File: src/rtl/gpu_pkg.sv
// Shared GPU definitions: default opcode/chunk widths used by the opcode
// receive path and by the core array, plus the beats-per-opcode helper.
package gpu_pkg;

  localparam int OPCODE_W_DEFAULT = 16;
  localparam int CHUNK_W_DEFAULT  = 8;

  // Number of chunk beats needed to assemble one opcode.
  function automatic int beats_f(input int opcode_w, input int chunk_w);
    return opcode_w / chunk_w;
  endfunction

endpackage

File: src/rtl/sync_fifo.sv
// First-word fall-through FIFO. Owns storage and pointers. A push is
// accepted when not full, or when a pop happens in the same cycle; a pop
// with an empty FIFO is ignored.
module sync_fifo
  import gpu_pkg::*;
#(
  parameter int WIDTH = 16,
  parameter int DEPTH = 4
) (
  input  logic                     clk,
  input  logic                     rst_n,
  input  logic                     push,
  input  logic                     pop,
  input  logic [WIDTH-1:0]         data_in,
  output logic [WIDTH-1:0]         head,
  output logic [$clog2(DEPTH):0]   level,
  output logic                     full,
  output logic                     empty
);

  localparam int PTR_W = $clog2(DEPTH);
  localparam int LVL_W = PTR_W + 1;

  logic [WIDTH-1:0] mem_r [DEPTH];
  logic [PTR_W-1:0] wr_ptr_r;
  logic [PTR_W-1:0] rd_ptr_r;
  logic [LVL_W-1:0] level_r;
  logic             full_s;
  logic             empty_s;
  logic             wr_en_s;
  logic             rd_en_s;

  // Qualify push/pop against the current occupancy.
  always_comb begin
    full_s  = (level_r == LVL_W'(DEPTH));
    empty_s = (level_r == {LVL_W{1'b0}});
    rd_en_s = pop & ~empty_s;
    wr_en_s = push & (~full_s | rd_en_s);
  end

  // Storage write and write pointer; storage is cleared on reset.
  always_ff @(posedge clk or negedge rst_n) begin
    if (!rst_n) begin
      for (int i = 0; i < DEPTH; i++) begin
        mem_r[i] <= {WIDTH{1'b0}};
      end
      wr_ptr_r <= {PTR_W{1'b0}};
    end else if (wr_en_s) begin
      mem_r[wr_ptr_r] <= data_in;
      wr_ptr_r        <= wr_ptr_r + PTR_W'(1);
    end
  end

  // Read pointer and occupancy count; simultaneous push and pop keeps level.
  always_ff @(posedge clk or negedge rst_n) begin
    if (!rst_n) begin
      rd_ptr_r <= {PTR_W{1'b0}};
      level_r  <= {LVL_W{1'b0}};
    end else begin
      if (rd_en_s) begin
        rd_ptr_r <= rd_ptr_r + PTR_W'(1);
      end
      case ({wr_en_s, rd_en_s})
        2'b10:   level_r <= level_r + LVL_W'(1);
        2'b01:   level_r <= level_r - LVL_W'(1);
        default: level_r <= level_r;
      endcase
    end
  end

  assign head  = mem_r[rd_ptr_r];
  assign level = level_r;
  assign full  = full_s;
  assign empty = empty_s;

endmodule

File: src/rtl/opcode_stream_rx.sv
// Opcode stream receiver: assembles OPCODE_W opcodes from CHUNK_W beats
// (first chunk in the MSBs), supports re-alignment via sync, buffers
// completed opcodes in a FIFO and flags dropped opcodes with a sticky
// overflow bit.
module opcode_stream_rx
  import gpu_pkg::*;
#(
  parameter int CHUNK_W  = CHUNK_W_DEFAULT,
  parameter int OPCODE_W = OPCODE_W_DEFAULT,
  parameter int DEPTH    = 4
) (
  input  logic                     clk,
  input  logic                     rst_n,
  input  logic [CHUNK_W-1:0]       chunk_in,
  input  logic                     chunk_valid,
  input  logic                     sync,
  output logic [OPCODE_W-1:0]      opcode_out,
  output logic                     opcode_valid,
  input  logic                     opcode_ready,
  output logic [$clog2(DEPTH):0]   level,
  output logic                     full,
  output logic                     partial,
  output logic                     overflow,
  input  logic                     overflow_clr
);

  localparam int BEATS  = beats_f(OPCODE_W, CHUNK_W);
  localparam int BEAT_W = $clog2(BEATS);
  localparam int ASM_W  = OPCODE_W - CHUNK_W;

  logic [ASM_W-1:0]  asm_r;
  logic [BEAT_W-1:0] beat_r;
  logic              overflow_r;
  logic              beat_last_s;
  logic              push_s;
  logic              pop_s;
  logic              drop_s;
  logic              full_s;
  logic              empty_s;
  logic [OPCODE_W-1:0] word_s;

  // Decode the completing beat and the push/pop/drop events.
  always_comb begin
    beat_last_s = (beat_r == BEAT_W'(BEATS - 1));
    word_s      = {asm_r, chunk_in};
    push_s      = chunk_valid & ~sync & beat_last_s;
    pop_s       = opcode_ready & ~empty_s;
    drop_s      = push_s & full_s & ~pop_s;
  end

  // Assembler shift register and beat counter; sync restarts alignment and
  // a coincident chunk becomes beat 0 of the new word.
  always_ff @(posedge clk or negedge rst_n) begin
    if (!rst_n) begin
      asm_r  <= {ASM_W{1'b0}};
      beat_r <= {BEAT_W{1'b0}};
    end else if (sync) begin
      if (chunk_valid) begin
        asm_r  <= ASM_W'(chunk_in);
        beat_r <= BEAT_W'(1);
      end else begin
        asm_r  <= {ASM_W{1'b0}};
        beat_r <= {BEAT_W{1'b0}};
      end
    end else if (chunk_valid) begin
      asm_r  <= ASM_W'(word_s);
      beat_r <= beat_last_s ? {BEAT_W{1'b0}} : beat_r + BEAT_W'(1);
    end
  end

  // Sticky overflow flag; a drop in the same cycle as a clear wins.
  always_ff @(posedge clk or negedge rst_n) begin
    if (!rst_n) begin
      overflow_r <= 1'b0;
    end else if (drop_s) begin
      overflow_r <= 1'b1;
    end else if (overflow_clr) begin
      overflow_r <= 1'b0;
    end
  end

  sync_fifo #(
    .WIDTH (OPCODE_W),
    .DEPTH (DEPTH)
  ) u_fifo (
    .clk     (clk),
    .rst_n   (rst_n),
    .push    (push_s),
    .pop     (opcode_ready),
    .data_in (word_s),
    .head    (opcode_out),
    .level   (level),
    .full    (full_s),
    .empty   (empty_s)
  );

  assign opcode_valid = ~empty_s;
  assign full         = full_s;
  assign partial      = (beat_r != {BEAT_W{1'b0}});
  assign overflow     = overflow_r;

endmodule

File: config.mk
export PLATFORM = asap7
export DESIGN_NAME = opcode_stream_rx
export DESIGN_NICKNAME = d
export VERILOG_FILES = /design/src/rtl/gpu_pkg.sv /design/src/rtl/sync_fifo.sv /design/src/rtl/opcode_stream_rx.sv
export SDC_FILE = /design/constraint.sdc
export NUM_CORES = 1
export LEC_CHECK = 0
export ABC_AREA = 1
export BUFFER_PORTS_ARGS = -buffer_cell BUFx4_ASAP7_75t_R
export CORE_MARGIN = 1
export CORE_UTILIZATION = 40
export CORNER = BC
export DETAILED_ROUTE_END_ITERATION = 7
export PLACE_DENSITY = 0.66
export SLEW_MARGIN = 15
export SYNTH_ARGS = -nofsm -noshare
export SYNTH_HDL_FRONTEND = slang
export SYNTH_SLANG_ARGS = --single-unit
File: constraint.sdc
# times in ps, capacitances in fF
create_clock -name clk -period 180 [get_ports clk]
set_input_delay 36 -clock clk [delete_from_list [all_inputs] [get_ports clk]]
set_output_delay 36 -clock clk [all_outputs]
set_load 2 [all_outputs]
==> out/summary.log, run 1 <==
INFO  routing        via_per_inst=6.58
INFO  die            die-height=14.4microns
INFO  sta            worst_clock_skew=2.72ps
INFO  clocking       tritoncts_sinks=81
INFO  pwr            cellPowerDensity=50600mW/mm^2
INFO  die            core=150squm
INFO  setup_path     critical_path_arrival=195ps
INFO  routing        detail_route.wirelength.m2=499microns
INFO  placement      io_buffers=36
INFO  layout         drive_gt1_frac=0.315
INFO  global_routing grt_usage=0.0819
INFO  pwr            clockPowerShare=0.105
INFO  yosys          netlist_area=61.3squm
INFO  routing        detail_route.first_pass.iterations=4
INFO  run_status     outcome=complete, but fails checks
INFO  sta            finalWorstSetupSlack=-51.4ps
INFO  global_routing grt_overflow=0
INFO  yosys          synth_area_per_cell=0.146squm
INFO  sta            rsz0062_at_grt=true
INFO  layout         multi_input_comb_area=27.4squm
INFO  clocking       clk_pin_slew_worst_paths=17ps
INFO  clocking       cts_htree_levels=3
INFO  routing        via_count=4359
INFO  pwr            internal-power=2.44mW
INFO  layout         number_of_inserted_filler_cells_in_the_final_layout=795
INFO  run_status     violations=negative setup slack
INFO  layout         register_area=30.7squm
INFO  sta            max_slew_margin=0.727
INFO  sta            setup_viol_count_final=83
INFO  clocking       clockBufferDepth=2
INFO  routing        detail_route.wirelength=1320microns
INFO  pwr            sw_frac_of_total=0.381
INFO  pwr            power.combinational.fraction=0.550
INFO  min_path       hp-class=primary input to flip-flop
INFO  yosys          synth_seq_area_share=0.501
INFO  die            die-area=207squm
INFO  clocking       clock_latency_reported_for_the_late_side_of_the_worst_skew_pair=47ps
INFO  placement      placed_area=72.2squm
INFO  clocking       ctsRootBufferMaster=BUFx4
INFO  sta            final_max_slew_viol_count=0
INFO  routing        drt_iter0_markers=72
INFO  setup_path     start_kind=flip-flop
INFO  yosys          synth_cell_type_count=20
INFO  yosys          synth.ff_latch_count=81
INFO  sta            period_utilisation_layout=1.29
INFO  setup_path     critical_path_class=flip-flop to output port
INFO  pwr            design_power_total=3.95mW
INFO  global_routing grt_start_max_net_pins=36
INFO  setup_path     timing.critical_path.required=144ps
INFO  die            die_w=14.4microns
INFO  layout         antenna_cells=0
INFO  yosys          syn_inst=420
INFO  setup_path     timing.critical_path.to_type=output port
INFO  clocking       tritoncts_clock_tree=done
INFO  global_routing grt_pass1_wl=2140microns
INFO  pwr            peak_supply_drop=0.0108V
INFO  routing        final_antenna_net_count=0
INFO  pwr            pwr-share-seq=0.346
INFO  sta            fmax=4.32GHz
INFO  routing        routed_wire_length_per_instance=1.99microns
INFO  sta            fin_crit=231ps
INFO  die            row_count=45
INFO  pwr            power.switching=1.50mW
INFO  setup_path     critical_path.max_fanout=32
INFO  die            io-pin-count=37
INFO  sta            worst_slew_pin_slew=87.4ps
INFO  layout         mostFrequentLayoutCells=DFFASRHQNx1, TIEHIx1, OAI21x1, AO21x1, INVx1
INFO  die            initial_core_util=0.410
INFO  layout         flow.area_growth_from_synthesis=27.2%
INFO  clocking       cts_inserted_buffers=9
INFO  placement      dpl.hpwl=824microns
INFO  run            cap_violations=0
INFO  layout         nNetsFinal=584
INFO  routing        drt_drc_violations_left=0
INFO  yosys          ys.warnings.count=1
INFO  sta            tns_setup=-1356ps
INFO  sta            finalHoldViolations=0
INFO  placement      gp_routability_congestion=0.527
INFO  layout         finish.instance_area=78.0squm
INFO  routing        sum_of_m4_wire_segment_lengths_after_detailed_routing=114microns
INFO  pwr            total_leakage_power=40.0nW
INFO  routing        dr_wl_m3=676microns
INFO  global_routing grt_pass1_vias=4083
==> cell families (layout without fill, tap and decap cells) <==
group                  count (synthesis)  count (layout)  share of synthesized area
buffers and inverters                 86             158                     0.0806
other                                  1              81                   0.000713
AND/OR/NAND/NOR                       71              71                      0.105
flip-flops                            81              81                      0.501
AO/OA/AOI/OAI                        174             174                      0.295
XOR/XNOR                               7               7                     0.0183
==> sequential cells by signal, summed over array words and instances, names as in the netlist <==
signal,count
u_fifo.mem_r,64
asm_r,8
u_fifo.level,3
u_fifo.rd_ptr_r,2
u_fifo.wr_ptr_r,2
overflow,1
partial,1
==> metrics by stage <==
| step | worst slack [ps] | instances | hold slack (ps) | utilization |
|---|---|---|---|---|
| 6_report | -51.4 | 662 | 7.74 | 0.522 |
| 5_1_grt | -57.8 | 662 | 5.51 | 0.522 |
| 4_1_cts | -51.0 | 653 | 6.31 | 0.506 |
| 3_5_place_dp | -4.28 | 626 | 42.3 | 0.482 |
| 3_3_place_gp | -2.90 | 626 | 42.2 | 0.482 |
| 2_1_floorplan | -30.6 | 500 | 19.1 | - |
==> worst paths after layout <==
check | start | endpoint | slack, ps | cells after the start
worst max-delay path | u_fifo.rd_ptr_r[1] | opcode_out[1] | -51 | 5
worst min-delay path | overflow_clr | overflow | 8 | 3
worst max register to register | u_fifo.level[0] | u_fifo.mem_r[63] | -15 | 8
worst min register to register | asm_r[0] | u_fifo.mem_r[8] | 40 | 1
max in group asynchronous | rst_n | u_fifo.mem_r[53] | 116 | 3
min in group asynchronous | rst_n | u_fifo.mem_r[54] | 9 | 2
==> power by group through the flow <==
stage,registers (mW),logic (mW),clock network (mW)
floorplan,1.31,1.54,0
global placement,1.34,1.99,0
detailed placement,1.34,2.00,0
CTS,1.33,2.09,0.417
global route,1.38,2.27,0.437
finish,1.36,2.17,0.412
==> synth_stat cells <==
master	n	share of area
XOR2x2	7	0.018
AO21x1	64	0.091
AO22x1	8	0.017
BUFx2	21	0.025
OR2x2	2	0.0029
AOI21x1	1	0.0019
OAI21x1	68	0.13
NOR2x1	6	0.0086
INVx1	60	0.043
NAND2x2	3	0.0071
BUFx6f	3	0.0071
OA21x2	32	0.053
TIEHIx1	1	0.00071
BUFx3	1	0.0014
DFFASRHQNx1	81	0.50
BUFx12f	1	0.0043
AND2x2	3	0.0043
NOR2x2	1	0.0024
AO32x1	1	0.0019
NAND2x1	56	0.080
==> repair_timing <==
action	CTS	global route
endpoints found under the hold margin	20	0
gates resized for setup	23	30
hold buffers	1	0
pin swaps	3	9
cloned	5	0
setup buffers	8	10
setup endpoints to repair	84	87
==> routing by layer <==
metal  vias to the layer above  GRT usage  share of wire
M1                        1576          -              -
M2                        2509      0.192           0.38
M3                         243      0.166           0.51
M4                          31     0.0184          0.087
M5                           0     0.0237          0.020
M6                           0          0              0
M7                           -          0              0
==> area by class of cell <==
| cell class | instances | share of cell area |
|---|---|---|
| tie cells | 81 | 0.0454 |
| repair buffers | 85 | 0.123 |
| inverters | 60 | 0.0349 |
| multi-input cells | 252 | 0.351 |
| well taps | 90 | 0.0336 |
| clock buffers | 13 | 0.0189 |
| flip-flops and latches | 81 | 0.393 |
==> critical path: stages, from the launching register on <==
cell and delay [ps]:
DFFASRHQNx1 50, BUFx10 28, AO21x1 19, AO21x1 17
NAND2x1 11, BUFx4 20
Note: power is estimated with default switching activity, not from simulation.
==> inputs of run 2 (changes only) <==
- CORE_UTILIZATION: 40 -> 30
- PLACE_DENSITY: 0.66 -> 0.54
==> run 2 against run 1 <==
Against the previous run: the flow still finishes with violations (negative setup slack); combinational power is 9.2% higher; die area is 28% higher; largest cell class unchanged; count of clock-buffer cells in the layout is 1 lower; first-iteration DRC count is 15% lower; critical path type unchanged; utilization is 11 points lower; worst hold slack worse by 1.7 ps; critical endpoint is now opcode_out[7]; highest routed layer unchanged; cell count is 5.0% higher.
==> out/summary.log, run 2 (same netlist as run 1, synthesis figures left out) <==
INFO  layout         largest_register_ff_count=64 [unchanged]
INFO  placement      numPlacedInstances=648 [+3.5%]
INFO  routing        detail_route.first_pass.iterations=5 [+1]
INFO  layout         drive_gt1_frac=0.337 [+0.0220]
INFO  setup_path     timing.critical_path.cells=INVx2 > BUFx6f > AO21x1 > AO21x1 > NAND2x1 > BUFx4f
INFO  die            initial_core_util=0.306 [-0.104]
INFO  global_routing grt_pass1_vias=4017 [-1.6%]
INFO  routing        dr_wl_m3=742microns [+9.8%]
INFO  global_routing grt_usage=0.0669 [-0.0150]
INFO  clocking       cts_inserted_buffers=9 [unchanged]
INFO  global_routing grt_overflow=0 [unchanged]
INFO  routing        final_antenna_net_count=0 [unchanged]
INFO  run_status     outcome=complete, but fails checks
INFO  sta            fmax=4.34GHz [+0.43%]
INFO  sta            setup_viol_count_final=85 [+2.4%]
INFO  sta            max_slew_margin=0.681 [-0.0458]
INFO  sta            period_utilisation_layout=1.28 [-0.00556]
INFO  min_path       hp-class=primary input to flip-flop
INFO  routing        drt_drc_violations_left=0 [unchanged]
INFO  routing        drt_iter0_markers=61 [-15%]
INFO  layout         nNetsFinal=601 [+2.9%]
INFO  die            io-pin-count=37 [unchanged]
INFO  setup_path     critical_path_class=flip-flop to output port
INFO  die            die_w=16.3microns [+13%]
INFO  sta            fin_crit=230ps [-1.00 ps]
INFO  sta            finalHoldViolations=0 [unchanged]
INFO  clocking       tritoncts_sinks=81 [unchanged]
INFO  clocking       clock_latency_reported_for_the_late_side_of_the_worst_skew_pair=48ps [about the same]
INFO  sta            worst_slew_pin_slew=102ps [+14.6 ps]
INFO  layout         antenna_cells=0 [unchanged]
INFO  setup_path     timing.critical_path.required=144ps [about the same]
INFO  sta            tns_setup=-1123ps [+233 ps]
INFO  pwr            cellPowerDensity=51500mW/mm^2 [+1.8%]
INFO  placement      gp_routability_congestion=0.569 [+8.1%]
INFO  layout         multi_input_comb_area=27.5squm [+0.32%]
INFO  layout         final_core_util=0.407 [-0.114]
INFO  sta            finalWorstSetupSlack=-50.4ps [+1.00 ps]
INFO  die            core=200squm [+34%]
INFO  setup_path     critical_path_arrival=194ps [about the same]
INFO  clocking       ctsRootBufferMaster=BUFx4
INFO  pwr            design_power_total=4.20mW [+6.4%]
INFO  setup_path     start_kind=flip-flop
INFO  setup_path     worst-path-buf-inv=3 [+1]
INFO  sta            hold_slack=6.05ps [-1.69 ps]
INFO  setup_path     worst_path_largest_cell_delay=53ps [+3 ps]
INFO  run_status     violations=negative setup slack
INFO  routing        detail_route.wirelength.m2=604microns [+21%]
INFO  routing        sum_of_m4_wire_segment_lengths_after_detailed_routing=110microns [-3.5%]
INFO  setup_path     timing.critical_path.to_type=output port
INFO  die            die-area=266squm [+28%]
INFO  pwr            total_leakage_power=43.9nW [+9.7%]
INFO  sta            worst_clock_skew=3.18ps [+0.459 ps]
INFO  clocking       tritoncts_clock_tree=done
INFO  layout         top_register=u_fifo.mem_r
INFO  placement      io_buffers=36 [unchanged]
INFO  sta            final_max_slew_viol_count=0 [unchanged]
INFO  layout         register_area=30.7squm [unchanged]
INFO  layout         final_instance_count_without_filler_cells=695 [+5.0%]
INFO  setup_path     critical_path.max_fanout=8 [-75%]
INFO  routing        via_per_inst=6.26 [-4.9%]
INFO  routing        via_count=4352 [-0.16%]
INFO  clocking       cts_htree_levels=3 [unchanged]
INFO  setup_path     critPathSlowestCell=DFFASRHQNx1
INFO  clocking       clk_pin_slew_worst_paths=19ps [about the same]
INFO  setup_path     cpLargestDelayFamily=flip-flops
INFO  routing        routed_wire_length_per_instance=2.13microns [+7.3%]
INFO  layout         flow.area_growth_from_synthesis=32.9%
INFO  setup_path     crit_path_frequent_cell=AO21x1
INFO  sta            rsz0062_at_grt=true
INFO  clocking       clockBufferDepth=2 [unchanged]
INFO  pwr            peak_supply_drop=0.0105V [-2.9%]
INFO  die            row_count=52 [+16%]
INFO  global_routing grt_pass1_wl=2200microns [+2.8%]
INFO  routing        detail_route.wirelength=1480microns [+13%]
INFO  placement      dpl.hpwl=897microns [+8.9%]
INFO  run            cap_violations=0 [unchanged]
INFO  global_routing grt_start_max_net_pins=48 [+33%]
INFO  layout         number_of_inserted_filler_cells_in_the_final_layout=961 [+21%]
INFO  die            die-height=16.3microns [+13%]
INFO  layout         mostFrequentLayoutCells=DFFASRHQNx1, TIEHIx1, OAI21x1, AO21x1, INVx1
run 2: cell count changes in the layout (fill, tap and decap cells not counted), sizes merged:
cell / previous run / this run
BUF: 98 / 114
INV: 60 / 63
run 2: routing by layer:
metal,part of all wire,global-route usage
M7,0,0
M3,0.50,0.134
M5,0.017,0.0140
M4,0.074,0.0202
M2,0.41,0.158
M6,0,0
run 2: path summary, 6_finish.rpt:
| check | from | to | slack, ps | cells after the start |
|---|---|---|---|---|
| setup reg to reg | u_fifo.level[1] | u_fifo.mem_r[3] | -8 | 8 |
| hold reg to reg | asm_r[7] | u_fifo.mem_r[15] | 40 | 1 |
| hold / removal | overflow_clr | overflow | 6 | 3 |
| max in group asynchronous | rst_n | asm_r[7] | 105 | 3 |
| setup / recovery | u_fifo.rd_ptr_r[1] | opcode_out[7] | -50 | 6 |
| min in group asynchronous | rst_n | u_fifo.mem_r[54] | 10 | 2 |
run 2: where the power goes:
part | internal [mW] | switching [mW]
sequential | 1.10 | 0.256
clock | 0.218 | 0.251
combinational | 1.27 | 1.10
run 2: metrics by stage:
stage               setup slack [ps]  instance area (sq um)
floorplan                      -30.6                   65.3
global placement               -5.39                   73.1
detailed placement             -6.92                   73.1
CTS                            -51.7                   77.3
global route                   -58.7                   81.5
finish                         -50.4                   81.5
run 2: timing repair:
action | 4_1_cts | 5_1_grt
cloned | 7 | 4
gates resized for setup | 39 | 61
endpoints found under the hold margin | 1 | 0
endpoints found under the setup margin | 57 | 90
pin swaps | 10 | 27
hold buffers | 1 | 0
setup buffers | 8 | 13
run 2: worst min-delay path, delay by kind of cell:
kind	cells	cell delay [ps]
buffers and inverters	2	19
AOI/OAI and AO/OA	1	13
run 2: final cells by class:
class | count | area share
inverters | 60 | 0.0342
clock buffers | 12 | 0.0184
multi-input cells | 252 | 0.337
repair buffers | 102 | 0.150
clock inverters | 3 | 0.00340
flip-flops and latches | 81 | 0.377
tie cells | 81 | 0.0435
well taps | 104 | 0.0372
==> inputs of run 3 (changes only) <==
- PLACE_DENSITY: 0.54 -> default
- PLACE_DENSITY_LB_ADDON: default -> 0.2
==> run 3 against run 2 <==
Against the previous run: the run still ends with negative setup slack unresolved; register-to-register slack worse by 9 ps; final area is 0.57% higher; clock power is 14% higher; clock skew is 0.18 ps lower; sequential share of layout area is 0.21 points lower; critical path depth stayed put; sequential power hardly changed; sequential cell count stayed put; utilization is 0.23 points higher; largest power group unchanged; highest routed layer unchanged.
==> out/summary.log, run 3 (same netlist as run 1, synthesis figures left out) <==
INFO  run_status     outcome=complete, but fails checks
INFO  run_status     violations=negative setup slack
INFO  global_routing grt_usage=0.0696 [+0.00269]
INFO  sta            period_utilisation_layout=1.29 [+0.00593]
INFO  placement      gp_routability_congestion=0.533 [-6.4%]
INFO  routing        final_antenna_net_count=0 [unchanged]
INFO  global_routing grt_pass1_wl=2270microns [+3.0%]
INFO  routing        via_per_inst=6.34 [+1.2%]
INFO  layout         top_register=u_fifo.mem_r
INFO  die            die_w=16.3microns [unchanged]
INFO  setup_path     start_kind=flip-flop
INFO  pwr            power.combinational.fraction=0.560 [-0.006]
INFO  setup_path     critical_path_arrival=195ps [about the same]
INFO  placement      placed_area=73.1squm [about the same]
INFO  sta            worst_slew_pin_slew=66.4ps [-35.7 ps]
INFO  routing        drt_iter0_markers=113 [+85%]
INFO  pwr            internal-power=2.69mW [+4.0%]
INFO  clocking       clk_pin_slew_worst_paths=20ps [about the same]
INFO  clocking       clockBufferDepth=2 [unchanged]
INFO  pwr            total_leakage_power=43.3nW [-1.3%]
INFO  sta            tns_setup=-1532ps [-409 ps]
INFO  routing        dr.max_layer_used=M5
INFO  clocking       tritoncts_sinks=81 [unchanged]
INFO  die            die-area=266squm [unchanged]
INFO  routing        detail_route.first_pass.iterations=4 [-1]
INFO  die            row_count=52 [unchanged]
INFO  sta            finalWorstSetupSlack=-51.5ps [-1.07 ps]
INFO  layout         drive_gt1_frac=0.347 [+0.0106]
INFO  routing        detail_route.wirelength=1470microns [-0.81%]
INFO  routing        sum_of_m4_wire_segment_lengths_after_detailed_routing=103microns [-6.4%]
INFO  layout         nNetsFinal=605 [+0.67%]
INFO  pwr            sw_frac_of_total=0.375 [-0.00847]
INFO  layout         largest_register_ff_count=64 [unchanged]
INFO  layout         number_of_inserted_filler_cells_in_the_final_layout=997 [+3.7%]
INFO  routing        via_count=4436 [+1.9%]
INFO  pwr            clockPowerShare=0.124 [+0.012]
INFO  min_path       hp-class=primary input to asynchronous set/reset pin
INFO  run            cap_violations=0 [unchanged]
INFO  sta            setup_viol_count_final=86 [+1.2%]
INFO  clocking       tritoncts_clock_tree=done
INFO  pwr            design_power_total=4.31mW [+2.6%]
INFO  layout         antenna_cells=0 [unchanged]
INFO  clocking       ctsRootBufferMaster=BUFx4
INFO  setup_path     critical_path_class=flip-flop to output port
INFO  sta            finalHoldViolations=0 [unchanged]
INFO  routing        dr_wl_m3=736microns [-0.81%]
INFO  clocking       cts_inserted_buffers=9 [unchanged]
INFO  sta            max_slew_margin=0.792 [+0.111]
INFO  die            core=200squm [unchanged]
INFO  global_routing grt_start_max_net_pins=29 [-40%]
INFO  global_routing grt_pass1_vias=4143 [+3.1%]
INFO  pwr            pwr-share-seq=0.316 [-0.007]
INFO  die            initial_core_util=0.306 [unchanged]
INFO  setup_path     critical_path.max_fanout=5 [-3]
INFO  clocking       cts_htree_levels=3 [unchanged]
INFO  pwr            cellPowerDensity=52500mW/mm^2 [+2.0%]
INFO  setup_path     crit-reg2reg-launch=u_fifo.level[0]
INFO  global_routing grt_overflow=0 [unchanged]
INFO  routing        drt_drc_violations_left=0 [unchanged]
INFO  die            die-height=16.3microns [unchanged]
INFO  sta            rsz0062_at_grt=true
INFO  routing        routed_wire_length_per_instance=2.10microns [-1.5%]
INFO  sta            worst_clock_skew=3.00ps [-0.178 ps]
INFO  setup_path     r2r_cells=8 [unchanged]
INFO  layout         final_core_util=0.410 [+0.00233]
INFO  placement      io_buffers=36 [unchanged]
INFO  layout         mostFrequentLayoutCells=DFFASRHQNx1, TIEHIx1, OAI21x1, AO21x1, INVx1
INFO  routing        detail_route.wirelength.m2=613microns [+1.5%]
INFO  setup_path     timing.critical_path.required=144ps [about the same]
INFO  sta            fin_crit=231ps [+1.07 ps]
INFO  setup_path     timing.critical_path.from=u_fifo.rd_ptr_r[1]
INFO  placement      dpl.hpwl=910microns [+1.5%]
INFO  placement      placement.setup.worst_slack=-12.2ps [-5.29 ps]
INFO  clocking       clock_latency_reported_for_the_late_side_of_the_worst_skew_pair=48ps [about the same]
INFO  layout         flow.area_growth_from_synthesis=33.7%
INFO  pwr            power.switching=1.62mW [+0.33%]
INFO  sta            final_max_slew_viol_count=0 [unchanged]
INFO  sta            fmax=4.32GHz [-0.46%]
INFO  setup_path     timing.critical_path.to_type=output port
INFO  die            io-pin-count=37 [unchanged]
INFO  pwr            peak_supply_drop=0.00977V [-6.9%]
INFO  layout         finish.instance_area=82.0squm [+0.57%]
-- run 3: cell count changes in the layout (fill, tap and decap cells not counted), moves of 3 or more --
| cell | delta |
|---|---|
| NAND2x2 | +3 |
| BUFx6f | +10 |
| BUFx12f | -4 |
| NAND2x1 | -3 |
-- run 3: what timing repair did --
item	in CTS	in global routing
setup endpoints to repair	85	90
setup buffers	15	6
hold buffers	1	0
gates resized for setup	71	30
pin swaps	19	19
gates cloned	13	1
hold endpoints to repair	25	0
-- run 3: layer usage --
layer  global-route usage  vias up
M3                  0.137      184
M5                 0.0118        0
M4                 0.0237       23
M6                      0        0
M1                      -     1621
M7                      0        -
M2                  0.168     2608
-- run 3: power groups by stage --
stage          logic, mW  registers (mW)  clock network (mW)
2_1_floorplan       1.54            1.31                   0
3_3_place_gp        2.03            1.34                   0
3_5_place_dp        2.04            1.34                   0
4_1_cts             2.35            1.33               0.540
5_1_grt             2.52            1.38               0.560
6_report            2.41            1.36               0.533
-- run 3: critical path, cell delays in order (launching register included) --
cell	delay (ps)
DFFASRHQNx1	49
INVx2	18
BUFx6f	19
AO21x1	17
AO21x1	17
NAND2x1	10
BUFx4f	14
-- run 3: metrics by stage --
step	cells	hold WS, ps
after floorplan	500	19.1
after global placement	649	42.1
after detailed placement	649	42.3
after CTS	694	4.18
after global routing	700	2.75
final	700	2.82
-- run 3: layout make-up --
cell class                      count  area, sq um  area share
Tie cell                           81         3.54      0.0432
Multi-Input combinational cell    252         27.5       0.336
Sequential cell                    81         30.7       0.374
Timing Repair Buffer              106         12.3       0.150
Inverter                           60         2.76      0.0336
Clock buffer                       14         1.97      0.0240
Tap cell                          104         3.03      0.0370
Clock inverter                      2        0.175     0.00213
-- run 3: final timing paths --
| kind | slack, ps | endpoint |
|---|---|---|
| setup / recovery | -51 | opcode_out[5] |
| hold / removal | 3 | u_fifo.mem_r[54] |
| setup reg to reg | -18 | u_fifo.mem_r[54] |
| hold reg to reg | 40 | u_fifo.mem_r[31] |
| max in group asynchronous | 116 | u_fifo.mem_r[27] |
| min in group clk | 5 | overflow |
